$ cat src/rtl/ctrl_pkg.sv
// ctrl_pkg: opcode constants, sequencer state encoding and opcode classification shared by the CPU
package ctrl_pkg;

    localparam logic [2:0] OP_HLT  = 3'd0;
    localparam logic [2:0] OP_SKZ  = 3'd1;
    localparam logic [2:0] OP_ADD  = 3'd2;
    localparam logic [2:0] OP_ANDD = 3'd3;
    localparam logic [2:0] OP_XORR = 3'd4;
    localparam logic [2:0] OP_LDA  = 3'd5;
    localparam logic [2:0] OP_STO  = 3'd6;
    localparam logic [2:0] OP_JMP  = 3'd7;

    typedef enum logic [2:0] {
        ST_IDLE,
        ST_FETCH,
        ST_DECODE,
        ST_EXEC1,
        ST_EXEC2,
        ST_EXEC3,
        ST_SKIP,
        ST_HALTED
    } state_e;

    function automatic logic is_alu_op(input logic [2:0] opc);
        return opc == OP_ADD || opc == OP_ANDD || opc == OP_XORR || opc == OP_LDA;
    endfunction

endpackage

$ cat src/rtl/ctrl_beat_cnt.sv
// ctrl_beat_cnt: modulo-N up counter with enable, synchronous clear and terminal-count flag
module ctrl_beat_cnt #(
    parameter int N = 2,
    parameter int W = $clog2(N) + 1
) (
    input  logic         clk,
    input  logic         rst_n,
    input  logic         clr_i,
    input  logic         en_i,
    output logic [W-1:0] cnt_o,
    output logic         tc_o
);

    logic [W-1:0] cnt_q, cnt_d;

    assign tc_o  = cnt_q == W'(N - 1);
    assign cnt_o = cnt_q;

    // Wrap to zero after the terminal count so every run starts from 0
    always_comb cnt_d = clr_i ? '0 : !en_i ? cnt_q : tc_o ? '0 : cnt_q + 1'b1;

    // Count register, advancing on the falling edge like the rest of the sequencer
    always_ff @(negedge clk or negedge rst_n) begin
        if (!rst_n) cnt_q <= '0;
        else        cnt_q <= cnt_d;
    end

endmodule

$ cat src/rtl/ctrl_seq.sv
// ctrl_seq: accumulator-CPU control sequencer with multi-beat fetch, memory wait states and resumable halt
module ctrl_seq
    import ctrl_pkg::*;
#(
    parameter int FETCH_BEATS = 2,
    parameter int OPC_W       = 3,
    parameter bit WAIT_EN     = 1'b1
) (
    input  logic                         clk,
    input  logic                         rst_n,
    input  logic [OPC_W-1:0]             opcode_i,
    input  logic                         zero_i,
    input  logic                         mem_rdy_i,
    input  logic                         resume_i,
    output logic                         rd_o,
    output logic                         wr_o,
    output logic                         load_ir_o,
    output logic [$clog2(FETCH_BEATS):0] ir_beat_o,
    output logic                         load_acc_o,
    output logic                         load_pc_o,
    output logic                         incr_pc_o,
    output logic                         datactrl_ena_o,
    output logic                         halt_o,
    output logic                         instr_done_o
);

    localparam int BW = $clog2(FETCH_BEATS) + 1;

    state_e           state_q, state_d;
    logic [OPC_W-1:0] opc_q, opc_d;
    logic             zero_q, zero_d;
    logic [2:0]       opc3;
    logic             rdy, known, alu, sto, jmp, skip_taken;
    logic [BW-1:0]    beat_cnt, skip_cnt_unused;
    logic             beat_tc, skip_tc;

    assign rdy        = WAIT_EN ? mem_rdy_i : 1'b1;
    assign opc3       = opc_q[2:0];
    assign known      = (opc_q >> 3) == '0;
    assign alu        = known && is_alu_op(opc3);
    assign sto        = known && opc3 == OP_STO;
    assign jmp        = known && opc3 == OP_JMP;
    assign skip_taken = known && opc3 == OP_SKZ && zero_q;

    ctrl_beat_cnt #(.N(FETCH_BEATS), .W(BW)) u_beat (
        .clk   (clk),
        .rst_n (rst_n),
        .clr_i (1'b0),
        .en_i  (state_q == ST_FETCH && rdy),
        .cnt_o (beat_cnt),
        .tc_o  (beat_tc)
    );

    ctrl_beat_cnt #(.N(FETCH_BEATS), .W(BW)) u_skip (
        .clk   (clk),
        .rst_n (rst_n),
        .clr_i (state_q == ST_EXEC3),
        .en_i  (state_q == ST_SKIP),
        .cnt_o (skip_cnt_unused),
        .tc_o  (skip_tc)
    );

    // Sequencer state plus the opcode and zero flag captured in DECODE
    always_ff @(negedge clk or negedge rst_n) begin
        if (!rst_n) begin
            state_q <= ST_IDLE;
            opc_q   <= '0;
            zero_q  <= 1'b0;
        end else begin
            state_q <= state_d;
            opc_q   <= opc_d;
            zero_q  <= zero_d;
        end
    end

    // Next state and control strobes; a stalled state re-presents the same strobes
    always_comb begin
        state_d        = state_q;
        opc_d          = opc_q;
        zero_d         = zero_q;
        rd_o           = 1'b0;
        wr_o           = 1'b0;
        load_ir_o      = 1'b0;
        ir_beat_o      = '0;
        load_acc_o     = 1'b0;
        load_pc_o      = 1'b0;
        incr_pc_o      = 1'b0;
        datactrl_ena_o = 1'b0;
        halt_o         = 1'b0;
        instr_done_o   = 1'b0;
        case (state_q)
            ST_IDLE: state_d = ST_FETCH;
            ST_FETCH: begin
                rd_o      = 1'b1;
                load_ir_o = 1'b1;
                ir_beat_o = beat_cnt;
                incr_pc_o = rdy;
                state_d   = rdy && beat_tc ? ST_DECODE : ST_FETCH;
            end
            ST_DECODE: begin
                opc_d   = opcode_i;
                zero_d  = zero_i;
                state_d = opcode_i == OPC_W'(OP_HLT) ? ST_HALTED : ST_EXEC1;
            end
            ST_EXEC1: begin
                load_pc_o      = jmp;
                rd_o           = alu;
                datactrl_ena_o = sto;
                state_d        = !alu || rdy ? ST_EXEC2 : ST_EXEC1;
            end
            ST_EXEC2: begin
                load_pc_o      = jmp;
                rd_o           = alu;
                load_acc_o     = alu;
                wr_o           = sto;
                datactrl_ena_o = sto;
                state_d        = !(alu || sto) || rdy ? ST_EXEC3 : ST_EXEC2;
            end
            ST_EXEC3: begin
                datactrl_ena_o = sto;
                instr_done_o   = !skip_taken;
                state_d        = skip_taken ? ST_SKIP : ST_FETCH;
            end
            ST_SKIP: begin
                incr_pc_o    = 1'b1;
                instr_done_o = skip_tc;
                state_d      = skip_tc ? ST_FETCH : ST_SKIP;
            end
            ST_HALTED: begin
                halt_o  = 1'b1;
                state_d = resume_i ? ST_FETCH : ST_HALTED;
            end
            default: state_d = ST_IDLE;
        endcase
    end

endmodule

$ cat config.mk
export PLATFORM = asap7
export DESIGN_NAME = ctrl_seq
export DESIGN_NICKNAME = d
export VERILOG_FILES = /design/src/rtl/ctrl_pkg.sv /design/src/rtl/ctrl_beat_cnt.sv /design/src/rtl/ctrl_seq.sv
export SDC_FILE = /design/constraint.sdc
export NUM_CORES = 1
export LEC_CHECK = 0
export BUFFER_PORTS_ARGS = -buffer_cell BUFx2_ASAP7_75t_R
export CAP_MARGIN = 15
export CORE_MARGIN = 1.2
export CORE_UTILIZATION = 54
export CORNER = TC
export DETAILED_ROUTE_END_ITERATION = 8
export PLACE_DENSITY = 0.8
export SYNTH_ARGS = -nofsm -noshare
export SYNTH_HDL_FRONTEND = slang
export SYNTH_SLANG_ARGS = --single-unit
export TNS_END_PERCENT = 10
$ cat constraint.sdc
# times in ps, capacitances in fF
create_clock -name clk -period 240 [get_ports clk]
set_clock_uncertainty 5 [all_clocks]
set_input_delay 24 -clock clk [delete_from_list [all_inputs] [get_ports clk]]
set_output_delay 24 -clock clk [all_outputs]
set_load 10 [all_outputs]
After elaboration in Yosys (flattened, before gate mapping) --
Index checks and enable logic that the tools add are counted.
Word-level totals: register bits after elaboration 11, bits in latches 0, bits in writable memories 0, memory bits (read-only) 0, input port bits 8, output and inout port bits 11, word-level logic and storage cells 62, memories kept 0
Operators by class: add/subtract/negate cells 2, $mul 0, divide/modulo/power cells 0, order comparisons 0, equal/unequal tests 16, shift operators 0, muxes and demuxes 22, bitwise operators 0, reductions and logical operators 17
Operators by type and width (number):
- $eq A3 B3 Y1 const B | 8
- $pmux W3 S8 | 1
- $mux W3 | 5
- $eq A3 B2 Y1 const B | 4
- $mux W2 | 6
- $mux W1 | 7
- $eq A3 B1 Y1 const B | 2
- $logic_not A3 Y1 | 2
- $logic_or A1 B1 Y1 | 6
- $pmux W1 S2 | 3
- $add A2 B1 Y2 const B | 2
- $eq A2 B1 Y1 const B | 2
- $logic_and A1 B1 Y1 | 3
- $logic_not A1 Y1 | 3
- $reduce_or A3 Y1 | 1
- $reduce_bool A2 Y1 | 1
- $reduce_or A2 Y1 | 1

Longest topological paths before layout --
depth after elaboration 9, mapped depth 6, depth with buffers taken out 4

Cells and area by module --
From an unflattened synthesis, not the netlist that was laid out.
Unflattened totals: cell total of the unflattened synthesis 90, area, all modules 11.547 sq um
Modules (own cells, without submodules):
- ctrl_seq | instances 1, cells each 70, area each 8.427 sq um, sequential area each 2.654 sq um
- ctrl_beat_cnt | instances 2, cells each 10, area each 1.560 sq um, sequential area each 0.758 sq um

==> implementation parameters <==
Parameter                              Value

Synthesis
  Async S/R FF share, synth    100%
  Synth area leaders    DFFASRHQNx1_ASAP7_75t_R, AND3x1_ASAP7_75t_R, AO21x1_ASAP7_75t_R
  Yosys top cell area share    36.5%
  Mean area per synthesized cell    0.131 sq um
  Number of different library cells in the post-synthesis netlist    30
  Most frequently used flop master after synthesis    DFFASRHQNx1_ASAP7_75t_R
  #FFs+latches synth    11
  Yosys Warn Count    1
  Number of instances in the synthesized netlist    87
  Cell type contributing the most total cell area after synthesis    DFFASRHQNx1_ASAP7_75t_R
  Cell area after technology mapping    11.4 sq um
  Sequential share of the synthesized area    36.5%

Clock network
  Num CTS Buffers    3
  Hold buffer count at cts    0
  TritonCTS clock tree    done
  Clk Latency, worst-skew pair    57 ps
  Number of clock sinks    11
  Buffer cell driving the clock tree root    BUFx2_ASAP7_75t_R
  Clock transition at path regs    14 ps
  Maximum buffer depth of the clock tree    2
  H-tree lvl count    1

Drt
  M2 WL    97 microns
  Initial DRC Count    18
  DR WL M3    165 microns
  Routed wire length    324 microns
  Routed wirelength normalized by instance count    1.77 microns
  Per-cell via count in the routed design    6.20
  Routed wire length on M4    41 microns
  Number of antenna-violating nets in the routed design    0
  Residual DRC    0
  Via count    1134
  Top routing layer in use    M5
  First-pass detailed-route iteration total    2

Place
  Final HPWL DP    203 microns
  Cell count after placement    166
  Number of buffers inserted by port buffering    18
  Post-placement cell area    15.7 sq um
  Global placement routability congestion    0.533

Power
  PD cells    30100 nW/um^2
  Fraction of power consumed by combinational cells    69.4%
  Clock network fraction of design power    11.1%
  Leakage power total    16.5 nW
  Sw frac    47.3%
  Switching component of the power    0.249 mW
  Sequential group share of total power    19.6%
  Worst IR Drop VDD    0.0113 V
  Cell internal power dissipation    0.276 mW

Hold path
  Worst min path class    reg2reg
  Source of the worst hold timing path    u_beat.cnt_o[1]$_DFFE_NN0P_
  Count of cells along the worst hold path    2

Final layout
  Area growth, synth to finish    52.8%
  Number of antenna repair diodes    0
  Final instance area    17.5 sq um
  Total number of nets in the final design    160
  Share of layout cells above drive strength 1    49.7%
  Multi-input gate area in the final layout    6.25 sq um
  Fill cell count    69
  Sequential Area    4.17 sq um
  Number of standard cells in the layout, taps in and fillers out    183

Worst setup path
  Sum of buffers and inverters on the critical path    2
  Master of the slowest instance on the critical path    DFFASRHQNx1_ASAP7_75t_R
  R2r startpoint    state_q[2]$_DFF_NN0_
  Cell-by-cell trace of the critical path    BUFx3, AND3x4, AO21x1, AO21x2, BUFx6f
  Critical path type    reg2out
  Category of cells accounting for the largest share of critical-path delay    flip-flops
  Startpoint types    flip-flop
  Cells on worst reg2reg path    6
  Required time of the worst setup path    211 ps
  Crit. path cell count    5
  Crit-path max FO    6
  Source of the critical timing path    state_q[1]$_DFF_NN0_
  Crit path arrival time    381 ps
  Max stage delay on crit path    70 ps
  Critical Path Sink Type    output pin

Die
  Num rows    16
  Count of pins on the block boundary    19
  Die outline width    7 microns
  Area of the die    49.0 sq um
  Initial core utilization    58.3%
  Vertical die dimension    7 microns
  Core Box Area    19.6 sq um

GRT
  Largest net degree at the start of global routing    12
  Wire length of the first global-routing pass    536 microns
  Vias in the first global route    1162
  Global route total overflow    0
  Overall track demand over capacity in global routing    8.60%

STA
  Number of hold violations in the final report    0
  Setup WS post-layout    -170 ps
  Number of pins exceeding their max-slew limit in the final report    0
  Unrepaired setup endpoints after global routing    yes
  Summed negative setup slack over all endpoints    -1752 ps
  Min Hold Slack    65.8 ps
  Count of endpoints failing setup in the final report    15
  Max_slew headroom    82.0%
  Pin slew with the least headroom to its limit    57.6 ps

Job
  Number of maximum-capacitance constraint violations    0

Status
  Violations in the final reports    setup timing
  Outcome    finished with violations
worst reg2reg max path, delay by kind of cell (launching register included):
| family | cells | stage delay, ps |
|---|---|---|
| and+or+nand+nor | 2 | 50 |
| buffers and inverters | 2 | 51 |
| AOI/OAI and AO/OA | 2 | 45 |
| DFF | 1 | 79 |
through the flow:
| stage | util (%) | setup WS, ps | power, mW |
|---|---|---|---|
| 3_5_place_dp | 80.1 | -120 | 0.439 |
| 4_1_cts | 89.1 | -160 | 0.515 |
| 6_report | 89.1 | -170 | 0.525 |
| 2_1_floorplan | - | -98.5 | 0.361 |
| 5_1_grt | 89.1 | -176 | 0.543 |
| 3_3_place_gp | 80.1 | -117 | 0.434 |
layer usage:
| layer | vias to the layer above | GRT usage, % |
|---|---|---|
| M7 | - | 0 |
| M6 | 0 | 0 |
| M5 | 0 | 4.40 |
| M4 | 28 | 3.53 |
| M3 | 108 | 17.9 |
| M2 | 581 | 16.1 |
| M1 | 417 | - |
cells by family (layout without fill, tap and decap cells):
kind of cell           count (synthesis)  in the layout  share of synthesized area (%)
AND/OR/NAND/NOR                       33             33                           27.8
flip-flops                            11             11                           36.5
XOR/XNOR                               1              1                           1.40
AO/OA/AOI/OAI                         25             25                           23.2
buffers and inverters                 16             70                           10.7
other                                  1             11                          0.383
power by group through the flow:
stage	sequential [mW]	combinational [mW]	clock, mW
after floorplan	0.102	0.247	0.0114
after global placement	0.101	0.322	0.0114
after detailed placement	0.102	0.325	0.0114
after CTS	0.101	0.358	0.0559
after global routing	0.104	0.376	0.0631
final	0.103	0.364	0.0582
path summary, 6_finish.rpt:
| check | to | slack [ps] |
|---|---|---|
| max in group asynchronous | zero_q$_DFFE_NN0P_ | 128 |
| min in group asynchronous | state_q[1]$_DFF_NN0_ | 83 |
| min | u_beat.cnt_o[1]$_DFFE_NN0P_ | 66 |
| max | rd_o | -170 |
| min reg2reg | u_beat.cnt_o[1]$_DFFE_NN0P_ | 66 |
| max reg2reg | state_q[1]$_DFF_NN0_ | -7 |
cell usage in the layout, fill, tap and decap left out, types with 6 or more instances in the layout:
cell / synthesis / final
INVx1_ASAP7_75t_R: 7 / 18
BUFx2_ASAP7_75t_R: 0 / 11
AO21x1_ASAP7_75t_R: 10 / 8
DFFASRHQNx1_ASAP7_75t_R: 11 / 11
OA21x2_ASAP7_75t_R: 6 / 6
BUFx3_ASAP7_75t_R: 2 / 29
TIEHIx1_ASAP7_75t_R: 1 / 11
AND3x1_ASAP7_75t_R: 10 / 6
BUFx6f_ASAP7_75t_R: 3 / 9
timing repair:
item / in CTS / in global routing
pin swaps: 3 / 3
setup buffers: 3 / 0
endpoints found under the hold margin: 0 / 0
endpoints found under the setup margin: 14 / 18
resized for setup: 30 / 1
sequential cells by signal, summed over array words and instances, names as in the netlist:
register      flops
u_beat.cnt_o      2
u_skip.cnt_o      2
zero_q            1
state_q           3
opc3              3
cells in the mapped netlist (all sizes together) (2+ instances only):
master	count
DFFASRHQN	11
AND2	4
AND3	10
OA21	6
NAND2	5
NOR2	2
OR3	7
BUF	6
AO21	11
AOI21	3
OR4	2
INV	10
cell type report:
class | instances | area share, %
Inverter | 9 | 2.59
Clock inverter | 12 | 3.01
Clock buffer | 3 | 1.25
Sequential cell | 11 | 23.9
Tie cell | 11 | 2.75
Timing Repair Buffer | 46 | 25.4
Multi-Input combinational cell | 59 | 35.8
Tap cell | 32 | 5.34
(Power assumes the default switching activity.)
